===== src/rtl/rc522_spi_responder_if.sv =====
// SPI pin bundle between an RC522 reader master and the responder model.
interface rc522_spi_responder_if;
  logic sclk;
  logic mosi;
  logic cs_n;
  logic miso;
  logic miso_oe;

  modport master (
    output sclk,
    output mosi,
    output cs_n,
    input  miso,
    input  miso_oe
  );

  modport slave (
    input  sclk,
    input  mosi,
    input  cs_n,
    output miso,
    output miso_oe
  );
endinterface


===== src/rtl/rc522_spi_responder.sv =====
// MFRC522 SPI register-interface responder: 64x8 register file, FIFODataReg FIFO
// and FIFOLevelReg, oversampling the SPI pins on the system clock.
// Optional feature: define RC522_VERSION_REG_EN to make 0x37 a read-only VersionReg.
module rc522_spi_responder #(
  parameter int unsigned FIFO_DEPTH  = 64,
  parameter int unsigned SYNC_STAGES = 2
`ifdef RC522_VERSION_REG_EN
  , parameter logic [7:0] VERSION = 8'h92
`endif
) (
  input  logic        clk,
  input  logic        rst_n,
  rc522_spi_responder_if.slave spi,
  output logic        wr_strobe,
  output logic [5:0]  wr_addr,
  output logic [7:0]  wr_data,
  output logic [6:0]  fifo_level,
  output logic        frame_err
);

  localparam int unsigned PTR_W = $clog2(FIFO_DEPTH);
  localparam logic [5:0] ADDR_FIFO_DATA  = 6'h09;
  localparam logic [5:0] ADDR_FIFO_LEVEL = 6'h0A;
`ifdef RC522_VERSION_REG_EN
  localparam logic [5:0] ADDR_VERSION    = 6'h37;
`endif

  typedef enum logic [1:0] {IDLE, ADDR, WDATA, RDBURST} state_t;

  state_t                   state;
  logic [2:0]               bit_cnt;
  logic [6:0]               rx_sr;
  logic [7:0]               tx_sr;
  logic [5:0]               addr;
  logic [7:0]               regs [64];
  logic [7:0]               fifo_mem [FIFO_DEPTH];
  logic [PTR_W-1:0]         wr_ptr;
  logic [PTR_W-1:0]         rd_ptr;

  logic [SYNC_STAGES-1:0]   sclk_sync;
  logic [SYNC_STAGES-1:0]   mosi_sync;
  logic [SYNC_STAGES-1:0]   cs_sync;
  logic                     sclk_d;
  logic                     cs_d;

  logic                     sclk_s, mosi_s, cs_s;
  logic                     sclk_rise, sclk_fall, cs_rise, cs_fall;
  logic [7:0]               rx_byte;
  logic [5:0]               rx_addr;
  logic                     byte_done;
  logic                     fifo_full, fifo_empty;
  logic                     push, pop, flush;
  logic                     strobe_en, reg_we, rd_fetch;
  logic [7:0]               fetch_data;

  // Pin synchronizers plus one delay stage for edge detection.
  always_ff @(posedge clk or negedge rst_n) begin
    if (!rst_n) begin
      sclk_sync <= '0;
      mosi_sync <= '0;
      cs_sync   <= '1;
      sclk_d    <= 1'b0;
      cs_d      <= 1'b1;
    end else begin
      sclk_sync <= {sclk_sync[SYNC_STAGES-2:0], spi.sclk};
      mosi_sync <= {mosi_sync[SYNC_STAGES-2:0], spi.mosi};
      cs_sync   <= {cs_sync[SYNC_STAGES-2:0], spi.cs_n};
      sclk_d    <= sclk_s;
      cs_d      <= cs_s;
    end
  end

  // Edge detects, byte assembly and side-effect decode for the current clk.
  always_comb begin
    sclk_s     = sclk_sync[SYNC_STAGES-1];
    mosi_s     = mosi_sync[SYNC_STAGES-1];
    cs_s       = cs_sync[SYNC_STAGES-1];
    sclk_rise  = sclk_s & ~sclk_d;
    sclk_fall  = ~sclk_s & sclk_d;
    cs_rise    = cs_s & ~cs_d;
    cs_fall    = ~cs_s & cs_d;
    rx_byte    = {rx_sr, mosi_s};
    rx_addr    = rx_byte[6:1];
    byte_done  = sclk_rise && (bit_cnt == 3'd7) && (state != IDLE) && !cs_rise && !cs_fall;
    fifo_full  = (fifo_level == 7'(FIFO_DEPTH));
    fifo_empty = (fifo_level == 7'd0);

    // Read bursts fetch on every byte, whatever its R/W bit.
    rd_fetch   = byte_done && (((state == ADDR) && rx_byte[7]) || (state == RDBURST));

    strobe_en  = byte_done && (state == WDATA);
`ifdef RC522_VERSION_REG_EN
    if (addr == ADDR_VERSION) strobe_en = 1'b0;
`endif
    reg_we     = strobe_en && (addr != ADDR_FIFO_DATA) && (addr != ADDR_FIFO_LEVEL);
    push       = strobe_en && (addr == ADDR_FIFO_DATA) && !fifo_full;
    flush      = strobe_en && (addr == ADDR_FIFO_LEVEL) && rx_byte[7];
    pop        = rd_fetch && (rx_addr == ADDR_FIFO_DATA) && !fifo_empty;

    fetch_data = regs[rx_addr];
    if (rx_addr == ADDR_FIFO_DATA) begin
      fetch_data = fifo_empty ? 8'h00 : fifo_mem[rd_ptr];
    end else if (rx_addr == ADDR_FIFO_LEVEL) begin
      fetch_data = {1'b0, fifo_level};
    end
`ifdef RC522_VERSION_REG_EN
    else if (rx_addr == ADDR_VERSION) begin
      fetch_data = VERSION;
    end
`endif
  end

  // Frame FSM: shifts mosi in on sclk rise, miso out on sclk fall.
  always_ff @(posedge clk or negedge rst_n) begin
    if (!rst_n) begin
      state     <= IDLE;
      bit_cnt   <= 3'd0;
      rx_sr     <= 7'd0;
      tx_sr     <= 8'h00;
      addr      <= 6'd0;
      spi.miso    <= 1'b0;
      spi.miso_oe <= 1'b0;
      wr_strobe <= 1'b0;
      wr_addr   <= 6'd0;
      wr_data   <= 8'h00;
      frame_err <= 1'b0;
    end else begin
      wr_strobe   <= 1'b0;
      frame_err   <= 1'b0;
      spi.miso_oe <= ~cs_s;
      if (cs_rise) begin
        frame_err <= (state != IDLE) && (bit_cnt != 3'd0);
        state     <= IDLE;
        bit_cnt   <= 3'd0;
        spi.miso  <= 1'b0;
      end else if (cs_fall) begin
        state    <= ADDR;
        bit_cnt  <= 3'd0;
        tx_sr    <= 8'h00;
        spi.miso <= 1'b0;
      end else if (state == IDLE) begin
        spi.miso <= 1'b0;
      end else if (sclk_rise) begin
        rx_sr   <= rx_byte[6:0];
        bit_cnt <= bit_cnt + 3'd1;
        if (bit_cnt == 3'd7) begin
          tx_sr <= 8'h00;
          case (state)
            ADDR: begin
              if (rx_byte[7]) begin
                state <= RDBURST;
                tx_sr <= fetch_data;
              end else begin
                state <= WDATA;
                addr  <= rx_addr;
              end
            end
            WDATA: begin
              if (strobe_en) begin
                wr_strobe <= 1'b1;
                wr_addr   <= addr;
                wr_data   <= rx_byte;
              end
            end
            RDBURST: tx_sr <= fetch_data;
            default: ;
          endcase
        end
      end else if (sclk_fall) begin
        spi.miso <= tx_sr[7];
        tx_sr    <= {tx_sr[6:0], 1'b0};
      end
    end
  end

  // Register file storage.
  always_ff @(posedge clk or negedge rst_n) begin
    if (!rst_n) begin
      for (int i = 0; i < 64; i++) regs[i] <= 8'h00;
    end else if (reg_we) begin
      regs[addr] <= rx_byte;
    end
  end

  // FIFO storage; contents need no reset since the level gates every read.
  always_ff @(posedge clk) begin
    if (push) fifo_mem[wr_ptr] <= rx_byte;
  end

  // FIFO pointers and occupancy.
  always_ff @(posedge clk or negedge rst_n) begin
    if (!rst_n) begin
      wr_ptr     <= '0;
      rd_ptr     <= '0;
      fifo_level <= 7'd0;
    end else if (flush) begin
      wr_ptr     <= '0;
      rd_ptr     <= '0;
      fifo_level <= 7'd0;
    end else if (push) begin
      wr_ptr     <= wr_ptr + PTR_W'(1);
      fifo_level <= fifo_level + 7'd1;
    end else if (pop) begin
      rd_ptr     <= rd_ptr + PTR_W'(1);
      fifo_level <= fifo_level - 7'd1;
    end
  end

endmodule


===== src/flat_wrapper.sv =====
// flat-port wrapper written by rule: the top's interface ports become plain ports
module rc522_spi_responder_flat 
#(
  parameter int unsigned FIFO_DEPTH  = 64,
  parameter int unsigned SYNC_STAGES = 2

)
  (clk, rst_n, wr_strobe, wr_addr, wr_data, fifo_level, frame_err, spi_sclk, spi_mosi, spi_cs_n, spi_miso, spi_miso_oe);
  rc522_spi_responder_if spi_i ();
  input  logic clk;
  input  logic rst_n;
  output logic wr_strobe;
  output logic [5:0] wr_addr;
  output logic [7:0] wr_data;
  output logic [6:0] fifo_level;
  output logic frame_err;
  input wire logic [$bits(spi_i.sclk)-1:0] spi_sclk;
  input wire logic [$bits(spi_i.mosi)-1:0] spi_mosi;
  input wire logic [$bits(spi_i.cs_n)-1:0] spi_cs_n;
  output wire logic [$bits(spi_i.miso)-1:0] spi_miso;
  output wire logic [$bits(spi_i.miso_oe)-1:0] spi_miso_oe;
  assign spi_i.sclk = spi_sclk;
  assign spi_i.mosi = spi_mosi;
  assign spi_i.cs_n = spi_cs_n;
  assign spi_miso = spi_i.miso;
  assign spi_miso_oe = spi_i.miso_oe;
  rc522_spi_responder #(.FIFO_DEPTH(FIFO_DEPTH), .SYNC_STAGES(SYNC_STAGES)) u_core (.clk(clk), .rst_n(rst_n), .spi(spi_i), .wr_strobe(wr_strobe), .wr_addr(wr_addr), .wr_data(wr_data), .fifo_level(fifo_level), .frame_err(frame_err));
endmodule

===== config.mk =====
export PLATFORM = ihp-sg13g2
export DESIGN_NAME = rc522_spi_responder_flat
export DESIGN_NICKNAME = d
export VERILOG_FILES = /design/src/rtl/rc522_spi_responder_if.sv /design/src/rtl/rc522_spi_responder.sv /design/src/flat_wrapper.sv
export SDC_FILE = /design/constraint.sdc
export NUM_CORES = 1
export LEC_CHECK = 0
export BUFFER_PORTS_ARGS = -buffer_cell sg13g2_buf_2
export CORE_AREA = 18 18 432 435
export CTS_CLUSTER_SIZE = 8
export DETAILED_ROUTE_END_ITERATION = 8
export DIE_AREA = 0 0 450 453
export PLACE_DENSITY_LB_ADDON = 0.2
export SYNTH_ARGS = -nofsm -noshare
export SYNTH_HDL_FRONTEND = slang
export SYNTH_SLANG_ARGS = --single-unit

===== constraint.sdc =====
create_clock -name clk -period 1.85 [get_ports clk]
set_input_delay 0.555 -clock clk [delete_from_list [all_inputs] [get_ports clk]]
set_output_delay 0.555 -clock clk [all_outputs]
set_load 0.01 [all_outputs]

==> summary.md, run 1 <==
| Metric | Value |
|---|---|
| Critical path class | reg -> reg |
| DRT Metal2 WL | 85.3 mm |
| Measured slew at the worst slew-check pin | 0.409 ns |
| MaxCap Viol Count | 0 |
| Initial core utilization | 54.4% |
| Vias per cell | 6.64 |
| TritonCTS clock tree | built |
| Antenna cells | 0 |
| CP endpoint kind | flop |
| Core area | 0.172 mm^2 |
| Worst-Skew Late Latency | 0.42 ns |
| Layout cell share with drive strength beyond 1 | 12.8% |
| Final Critical Period | 1.80 ns |
| Site Rows | 110 |
| Slew headroom | 83.7% |
| Slew Viols, Final | 0 |
| Pwr Total | 59.9 mW |
| Beginning of the critical path | u_core.rx_sr[1] |
| Initial antenna violation count | 1 |
| Root Driver | buf_16 |
| Outcome | complete, but fails checks |
| Layout area overhead | 16.1% |
| # nets final | 4608 |
| Setup crit start kind | flop |
| Top_reg_cell synth | dfrbpq_1 |
| Avg Cell Area, Syn | ~26 um^2 |
| TritonRoute pass-1 iters | 5 |
| Clk_skew | around 0.016 ns |
| Max Clock Freq | 0.555 GHz |
| First-pass GRT wire length | 266 mm |
| Filler cells | 7622 |
| Die ar. | 0.204 mm^2 |
| Die Wd | around 450 um |
| Global-route usage over all layers | 11.4% |
| Metal3 WL | 91.0 mm |
| Routed length per placed instance | ~39 um |
| DRT antenna net count | 0 |
| Yosys reg bits | roughly 1100 |
| Synth area leaders | dfrbpq_1, mux2_1, mux4_1, buf_4, buf_1 |
| Peak supply drop | 0.00703 V |
| Worst Path Arrival | between 2 and 2.5 ns |
| Height of the die | between 400 and 500 um |
| # IOs | 30 |
| Most frequent cell after synthesis | mux2_1 |
| DRC errors left | 0 |
| Largest net degree at the start of global routing | 17 |
| Library cells used by synthesis | 37 |
| Metal4 WL post-DR | 4.27 mm |
| Max-fanout violation count | 1 |
| Static Leak | 4800 nW |
| Routability cong. | 0.519 |
| Sequential area share after synthesis | 56.5% |
| Power density over the cells | 551 mW/mm^2 |
| Failing checks | max-fanout violations |
| Endpoints failing setup | 0 |
| H-tree Lvls | 5 |
| Cells after Synth | between 3000 and 4000 |
| Synth warnings | 1 |
| Hold Crit Class | reg -> reg |
| Hold Buf Count CTS | 0 |
| CTS max path bufs | 4 |
| Post-synth top cells | mux2_1, dfrbpq_1, mux4_1 |
| Number of global-route vias before repair | 33700 |
| Post-synth top area share | 56.5% |
| DP Wirelength | 134 mm |
| Final WL | about 180 mm |
| Worst path required time | about 2.1 ns |
| DR vias | ~31000 |
| RR Startpoint | u_core.rx_sr[1] |
| Min-delay src | u_core.mosi_sync[0] |
| Port-buffer cells | 29 |
| Cell Area, Synth | 0.0936 mm^2 |
| Clock slew at reported path FFs | 0.03 ns |
| Final worst path period share | 97.4% |
| CTS Buf Count | between 150 and 200 |
| Post-synth top area cell | dfrbpq_1 |
| Min Hold Slack | 0.188 ns |
| Clock sink total | between 1000 and 1500 |
| Final Hold Fails | 0 |
| Initial DRC count | between 1000 and 1500 |
| CP max FO | 7 |
| Tap cell count | 0 |
| Grt total ovfl | 0 |
## per-stage QoR
| step | utilization, % | setup slack, ns | std cells | cell area [um^2] | setup TNS [ns] |
|---|---|---|---|---|---|
| final | 63.2 | 0.0484 | 4609 | 109000 | 0 |
| after CTS | 63.0 | 0.00122 | 4597 | 108000 | 0 |
| after global routing | 63.2 | -0.0157 | 4609 | 109000 | -0.192 |
| after floorplan | - | 0.262 | 4125 | 97300 | 0 |
| after detailed placement | 57.9 | -0.0803 | 4398 | 99600 | -4.00 |
| after global placement | 57.9 | -0.0315 | 4397 | 99600 | -0.856 |
## where the power goes
group	switching [mW]	internal, mW	total [mW]
clock network	7.31	15.0	22.3
logic	3.11	2.69	5.80
registers	0.0693	31.7	31.7
## cells by family after synthesis
| family | after synthesis | share of synthesized area [%] |
|---|---|---|
| and+or+nand+nor | 543 | 5.47 |
| xor gates and xnor gates | 13 | 0.202 |
| AOI/OAI and AO/OA | 163 | 1.84 |
| DFF | 1079 | 56.5 |
| buffers and inverters | 479 | 5.24 |
| other | 1 | 0.00775 |
| muxes | 1336 | 30.8 |
## registers in the layout, summed over array words and instances, names as in the netlist, 3 cells and up
| name | cells |
|---|---|
| u_core.rd_ptr | 6 |
| u_core.fifo_level | 7 |
| u_core.rx_sr | 7 |
| u_core.tx_sr | 8 |
| u_core.wr_data | 8 |
| u_core.regs | 496 |
| u_core.wr_addr | 6 |
| u_core.bit_cnt | 3 |
| u_core.wr_ptr | 6 |
| u_core.fifo_mem | 512 |
| u_core.addr | 6 |
## worst paths after layout
kind	to	slack (ns)	cells past startpoint
max	u_core.tx_sr[6]	0.05	8
min	u_core.mosi_sync[1]	0.19	0
max reg2reg	u_core.tx_sr[6]	0.05	8
min reg2reg	u_core.mosi_sync[1]	0.19	0
max in group asynchronous	u_core.regs[3]	0.61	5
min in group asynchronous	u_core.regs[66]	0.67	2
## placed cells by master, fill, tap and decap left out, types with 3 or more instances in the layout
master and instances:
and3_1 14, nor4_1 16, a221oi_1 25, nor4_2 11, or4_1 6, nor2_2 25
o21ai_1 48, dfrbpq_1 1078, mux2_1 1106, buf_1 401, nand2b_1 42, or3_1 3
nor2_1 60, or2_1 9, nand3b_1 9, nand3_1 57, xnor2_1 11, nor3_2 18
a21o_1 10, a21oi_1 37, buf_16 192, buf_2 183, nor3_1 20, nand2_1 150
nand4_1 33, a22oi_1 43, inv_1 33, and2_1 35, nor2b_1 24, mux4_1 230
buf_4 92, and4_1 7, buf_8 59, tiehi 512
## repair_timing
action | in CTS | in global routing
setup buffers | 7 | 12
resized for setup | 2 | 44
endpoints found under the setup margin | 209 | 773
pin swaps | 3 | 9
## worst max-delay path: stages, from the launching register on
cell and delay, ns:
dfrbpq_1 0.30, buf_4 0.21, buf_4 0.16, mux4_1 0.28, inv_1 0.05, mux4_1 0.19
a221oi_1 0.15, nand3b_1 0.14, or4_1 0.21
## metal layers
layer	share of wire [%]	track usage, %
Metal5	0.0061	0
Metal4	2.4	0.240
Metal3	50	20.7
Metal2	47	24.8
## cell type report
| type | count | area, um^2 | share of cell area (%) |
|---|---|---|---|
| Inverter | 35 | 200 | 0.184 |
| Clock buffer | 191 | 8660 | 7.97 |
| Multi-Input combinational cell | 2055 | 35900 | 33.0 |
| Tie cell | 512 | 3720 | 3.42 |
| Timing Repair Buffer | 736 | 7340 | 6.76 |
| Sequential cell | 1079 | 52900 | 48.6 |
| Clock inverter | 1 | 5.44 | 0.00501 |
(Power assumes the default switching activity.)
==> inputs of run 2 (changes only) <==
- ABC_AREA: default -> 1
- CORE_AREA: 18 18 432 435 -> 18 18 438 441
- DIE_AREA: 0 0 450 453 -> 0 0 456 459
==> run 2 against run 1 <==
The flow still finishes with violations (max-fanout violations). Register-to-register slack improved by 0.04 ns. Hold slack improved by 0.0026 ns. First-iteration DRC count is 100% higher. Global-route usage up 1.6 points. Total power is 0.95% higher. Sequential power is essentially flat. Clock skew fell by 0.0044 ns. Sequential share of layout area down 2.3 points. Synthesized area increased by 2.9%. Critical path type unchanged. Largest cell class unchanged. Largest power group unchanged. Highest routed layer unchanged.
==> summary.md, run 2 <==
| Metric | Value |
|---|---|
| Antenna cells | 0 |
| Final Hold Fails | 0 |
| Vias per cell | 6.23 |
| CTS max path bufs | 4 |
| Slew Viols, Final | 0 |
| Core Util, Final | roughly two thirds |
| Die Wd | about 460 um |
| MaxCap Viol Count | 0 |
| Peak supply drop | around 0.014 V |
| Hold Crit Class | reg -> reg |
| Beginning of the critical path | u_core.rx_sr[0] |
| Synth warnings | 1 |
| Final Critical Period | 1.76 ns |
| Clock slew at reported path FFs | 0.02 ns |
| First-pass GRT wire length | around 320 mm |
| Initial core utilization | between 50% and 60% |
| Failing checks | max-fanout violations |
| Layout area overhead | 18.6% |
| Routability cong. | 0.507 |
| RR Startpoint | u_core.rx_sr[0] |
| Commonest non-fill, non-tap cell in the layout | nand2_1 |
| Number of global-route vias before repair | 45600 |
| Grt total ovfl | 0 |
| Endpoints failing setup | 0 |
| Avg Cell Area, Syn | approximately 16 um^2 |
| Initial DRC count | 2879 |
| Post-synth top area share | 54.9% |
| Critical path class | reg -> reg |
| Largest registers | u_core.fifo_mem: 512 flops, u_core.regs: 496 flops |
| # nets final | between 7000 and 8000 |
| Pwr Total | 60.4 mW |
| Site Rows | 111 |
| Max-fanout violation count | 1 |
| Clk_skew | around 0.012 ns |
| DP Wirelength | 161 mm |
| Tap cell count | 0 |
| H-tree Lvls | 5 |
| Sequential area share after synthesis | 54.9% |
| # IOs | 30 |
| Cell Area, Synth | 0.0963 mm^2 |
| Setup crit start kind | flop |
| Largest net degree at the start of global routing | 17 |
| Synth area leaders | dfrbpq_1, o21ai_1, nand2_1, a21oi_1, nand3_1 |
| Clock sink total | 1079 |
| TritonCTS clock tree | built |
| DRC errors left | 0 |
| Library cells used by synthesis | 37 |
| Filler cells | 8589 |
| Outcome | complete, but fails checks |
| Cells after Synth | between 6000 and 7000 |
| Worst Path Arrival | 2.05 ns |
| Post-synth top area cell | dfrbpq_1 |
| Worst path required time | 2.14 ns |
| Max Clock Freq | approximately 0.57 GHz |
| TritonRoute pass-1 iters | 5 |
| Slew headroom | approximately three quarters |
| Hold Buf Count CTS | 0 |
| Initial antenna violation count | 0 |
| CP endpoint kind | flop |
| Height of the die | between 400 and 500 um |
| Post-synth top cells | nand2_1, o21ai_1, dfrbpq_1 |
| Power density over the cells | 529 mW/mm^2 |
| Most frequent cell after synthesis | nand2_1 |
| CTS Buf Count | approximately 180 |
| Highest-count cells in the layout ignoring fill and taps | nand2_1, o21ai_1, dfrbpq_1 |
| Static Leak | 4600 nW |
| Max reg flops | 512 |
| Most flops, register | u_core.fifo_mem |
| Worst-Skew Late Latency | 0.42 ns |
| Min-delay src | u_core.mosi_sync[0] |
| Global-route usage over all layers | 13.0% |
| Top_reg_cell synth | dfrbpq_1 |
| Final worst path period share | 95.3% |
| Root Driver | buf_16 |
| Die ar. | between 0.2 and 0.25 mm^2 |
| Final WL | ~220 mm |
| Measured slew at the worst slew-check pin | 0.623 ns |
| Core area | 0.176 mm^2 |
| Yosys reg bits | about 1100 |
| Layout cell share with drive strength beyond 1 | 11.2% |
| RSZ-0062 raised after global routing | yes |
| CP max FO | 8 |
| DR vias | 45900 |
| Port-buffer cells | 29 |
| DRT antenna net count | 0 |
| Routed length per placed instance | approximately 29 um |
[run 2: changes by cell type in the layout (fill, tap and decap cells not counted), moves of 99 or more]
cell and change:
inv_1 +238, nand2_1 +1178, a21oi_1 +296, o21ai_1 +1269
mux2_1 -1083, nand2b_1 +258, buf_2 +99, buf_1 +323
nand3_1 +275, mux4_1 -230
[run 2: area by class of cell]
cell class / instances / area [um^2] / share of cell area, %
sequential: 1079 / 52900 / 46.3
timing repair buffer: 1220 / 12000 / 10.5
clock buffer: 191 / 8660 / 7.59
inverter: 283 / 1590 / 1.39
multi-input combinational: 4080 / 35300 / 30.9
clock inverter: 1 / 5.44 / 0.00477
tie: 512 / 3720 / 3.25
[run 2: worst paths after layout]
check,endpoint,slack [ns],cells after the start
max,u_core.tx_sr[6],0.09,15
min,u_core.mosi_sync[1],0.19,0
min reg2reg,u_core.mosi_sync[1],0.19,0
max reg2reg,u_core.tx_sr[6],0.09,15
max in group asynchronous,u_core.regs[272],0.43,5
min in group asynchronous,u_core.regs[277],0.58,2
[run 2: logic make-up (layout without fill, tap and decap cells)]
logic type,Yosys count,in the layout,synth area share (%)
and+or+nand+nor,2320,2320,19.3
AOI/OAI and AO/OA,1734,1734,16.5
DFF,1079,1079,54.9
buffers and inverters,916,1695,8.84
muxes,23,23,0.433
xor gates and xnor gates,3,3,0.0452
other,1,512,0.00754
[run 2: routing by layer]
| layer | share of wire (%) | routed length, um | global-route usage (%) | vias to the layer above |
|---|---|---|---|---|
| Metal1 | - | - | - | 23000 |
| Metal5 | 0.28 | 600 | 0.0756 | - |
| Metal2 | 48 | 103000 | 29.7 | 21600 |
| Metal4 | 4.0 | 8580 | 0.126 | 30 |
| Metal3 | 48 | 103000 | 22.7 | 1318 |
[run 2: report_power, final]
group	total, mW	switching (mW)	internal (mW)
Clock	22.4	7.36	15.0
Combinational	6.34	4.46	1.89
Sequential	31.7	0.0441	31.7
[run 2: timing repair]
item,in CTS,in global routing
setup buffers,5,34
endpoints found under the setup margin,363,846
pin swaps,8,40
gates resized for setup,63,230
[run 2: worst max-delay path, stage by stage, from the launching register on]
cell and delay, ns:
dfrbpq_2 0.19, inv_2 0.07, buf_8 0.11, buf_8 0.09, buf_2 0.12, buf_1 0.14, nand3_1 0.10, nand3_1 0.08
nand3_1 0.24, nand2_1 0.09, nand3_1 0.09, nand2_1 0.10, a21oi_1 0.06, nand2_1 0.06, nand2_1 0.05, nand2_1 0.04
[run 2: per-stage QoR]
step                      std cells  instance area (um^2)  worst slack [ns]  hold slack (ns)  setup TNS [ns]
final                          7366                114000            0.0865            0.191               0
after global routing           7366                114000           -0.0856            0.138           -2.00
after CTS                      7334                113000           -0.0124            0.136         -0.0316
after detailed placement       7137                104000            -0.456            0.186          -23.51
after global placement         7135                104000            -0.454            0.184          -21.67
after floorplan                6587                100000             0.291            0.184               0
==> inputs of run 3 (changes only) <==
- PLACE_DENSITY: default -> 0.74
- PLACE_DENSITY_LB_ADDON: 0.2 -> default
- clock period: 1.85 -> 2.3 ns (I/O delays scaled with it)
==> run 3 against run 2 <==
The flow still finishes with violations (max-fanout violations). First-iteration DRC count up 4.5%. Sequential cell count unchanged. Sequential share of layout area up 2.0 points. Via count down 0.75%. Sequential power down 20%. Combinational power down 28%. Die area unchanged. Hold slack better by 0.0062 ns. Global-route usage down 0.39 points. Fmax down 20%. Wire length down 3.1%. Register-to-register slack better by 0.02 ns. Critical endpoint is now u_core.tx_sr[4]. Highest routed layer unchanged.
==> summary.md, run 3 (same netlist as run 2, synthesis figures left out) <==
| Metric | Value |
|---|---|
| Largest registers | u_core.fifo_mem: 512 flops, u_core.regs: 496 flops |
| Slew headroom | between 60% and 70% |
| Height of the die | ~460 um |
| Net Switching | around 9.4 mW |
| DP Wirelength | 155 mm |
| Setup crit start kind | flop |
| Critical path class | reg -> reg |
| Slew Viols, Final | 0 |
| Routability cong. | 0.506 |
| H-tree Lvls | 5 |
| Worst Path Arrival | 2.49 ns |
| Int Pwr | 38.7 mW |
| DRT antenna net count | 0 |
| Die Wd | between 400 and 500 um |
| TritonRoute pass-1 iters | 5 |
| Clock slew at reported path FFs | approximately 0.030 ns |
| Filler cells | 8777 |
| Most frequent CP cell | nand2_1 |
| # IOs | 30 |
| Most flops, register | u_core.fifo_mem |
| Initial core utilization | between 50% and 60% |
| Reg power frac | 53.1% |
| Final WL | 209 mm |
| Measured slew at the worst slew-check pin | ~0.76 ns |
| Power density over the cells | 439 mW/mm^2 |
| Failing checks | max-fanout violations |
| Vias per cell | 6.41 |
| Core area | 0.176 mm^2 |
| Initial DRC count | between 3000 and 4000 |
| Peak supply drop | 0.0381 V |
| Max reg flops | 512 |
| Port-buffer cells | 29 |
| PostCTS Resize Cnt | 0 |
| Grt total ovfl | 0 |
| Number of post-CTS setup repair buffers | 0 |
| Die ar. | 0.209 mm^2 |
| Static Leak | 4820 nW |
| Worst path required time | roughly 2.6 ns |
| Switching part of the total | 19.6% |
| Layout cell share with drive strength beyond 1 | 5.67% |
| Root Driver | buf_16 |
| Clk_skew | 0.0171 ns |
| CP max FO | 7 |
| Layout area overhead | 13.6% |
| Max Clock Freq | 0.455 GHz |
| Hold Buf Count CTS | 0 |
| Site Rows | 111 |
| Worst-path cell chain | inv_1 -> buf_8 -> buf_1 -> buf_2 -> buf_1 -> nand3_1 -> nand3_1 -> nand3_1 -> a21oi_1 -> nor2_1 -> nand2_1 -> nand2_1 -> nand2_1 -> nand2_1 -> nand2_1 |
| Final Hold Fails | 0 |
| Worst-Skew Late Latency | between 0.4 and 0.5 ns |
| Hold Crit Class | reg -> reg |
| First-pass GRT wire length | 316 mm |
| RSZ-0062 raised after global routing | yes |
| DRT Metal2 WL | 101 mm |
| Pwr Total | 48.1 mW |
| Outcome | complete, but fails checks |
| Antenna cells | 0 |
| Gate power share | under 10% |
| Commonest non-fill, non-tap cell in the layout | nand2_1 |
| Final Critical Period | about 2.2 ns |
| Max-fanout violation count | 1 |
| Final worst path period share | 95.5% |
| Routed length per placed instance | roughly 29 um |
| Metal4 WL post-DR | around 11 mm |
| Clock sink total | between 1000 and 1500 |
| CP endpoint kind | flop |
| TritonCTS clock tree | built |
| Clock power share | 37.4% |
| Initial antenna violation count | 0 |
| Global-route usage over all layers | 12.6% |
| CTS Buf Count | between 150 and 200 |
| Max incr delay on CP | 0.27 ns |
| Number of global-route vias before repair | 44500 |
| Tap cell count | 0 |
| DR vias | 45500 |
| MaxCap Viol Count | 0 |
| Register area | 0.0529 mm^2 |
| Metal3 WL | 96.4 mm |
| # nets final | 7107 |
| CTS max path bufs | 4 |
| Highest-count cells in the layout ignoring fill and taps | nand2_1, o21ai_1, dfrbpq_1 |
| Largest net degree at the start of global routing | 17 |
| Multi-input gate area | 0.0350 mm^2 |
| DRC errors left | 0 |
| Endpoints failing setup | 0 |
| Final TNS setup | 0 ns |
| CP max stage cell | dfrbpq_1 |
## run 3: cell types whose count changed in the layout (fill, tap and decap cells not counted), moves of 12 or more
cell | before | now
nand2_1 | 1328 | 1361
buf_2 | 282 | 117
buf_8 | 99 | 14
buf_4 | 109 | 19
nor3_1 | 41 | 53
buf_1 | 724 | 811
nand2_2 | 61 | 28
nor3_2 | 21 | 9
## run 3: power groups by stage
stage	Clock [mW]	Sequential (mW)	Combinational [mW]
after floorplan	0	25.7	2.58
after CTS	17.9	25.5	4.49
after global placement	0	25.7	4.43
final	18.0	25.5	4.59
after detailed placement	0	25.7	4.45
after global routing	18.6	25.5	4.99
## run 3: layout make-up
class                   instances  share of cell area, %
tie cells                     512                   3.40
clock buffers                 191                   7.92
inverters                     283                   1.44
flip-flops and latches       1079                   48.3
clock inverters                 1                0.00497
repair buffers                962                   6.94
multi-input cells            4080                   32.0
## run 3: path summary, 6_finish.rpt
path / end / cells after the start / startpoint / slack (ns)
hold reg to reg: u_core.cs_sync[1] / 0 / u_core.cs_sync[0] / 0.20
hold / removal: u_core.cs_sync[1] / 0 / u_core.cs_sync[0] / 0.20
setup reg to reg: u_core.tx_sr[4] / 15 / u_core.rx_sr[0] / 0.10
max in group asynchronous: u_core.regs[203] / 4 / rst_n / 1.01
min in group asynchronous: u_core.regs[290] / 1 / rst_n / 0.61
setup / recovery: u_core.tx_sr[4] / 15 / u_core.rx_sr[0] / 0.10
## run 3: worst max-delay path, delay by kind of cell, from the launching register on
family / cells / cell delay (ns)
AOI/OAI and AO/OA: 1 / 0.27
buffers and inverters: 5 / 0.73
DFF: 1 / 0.27
and+or+nand+nor: 9 / 0.82
## run 3: layer usage
layer	track usage [%]	share of wire, %
Metal5	0.0193	0.16
Metal4	0.322	5.3
Metal3	21.0	46
Metal2	29.9	48
## run 3: through the flow
stage	setup slack [ns]	hold WS, ns	utilization, %	instances	instance area (um^2)
after global placement	0.141	0.185	57.2	6916	101000
after global routing	-0.0394	0.200	62.2	7108	109000
after floorplan	0.741	0.184	-	6587	100000
final	0.103	0.197	62.2	7108	109000
after detailed placement	0.0937	0.186	57.2	6916	101000
after CTS	0.0530	0.198	62.1	7108	109000
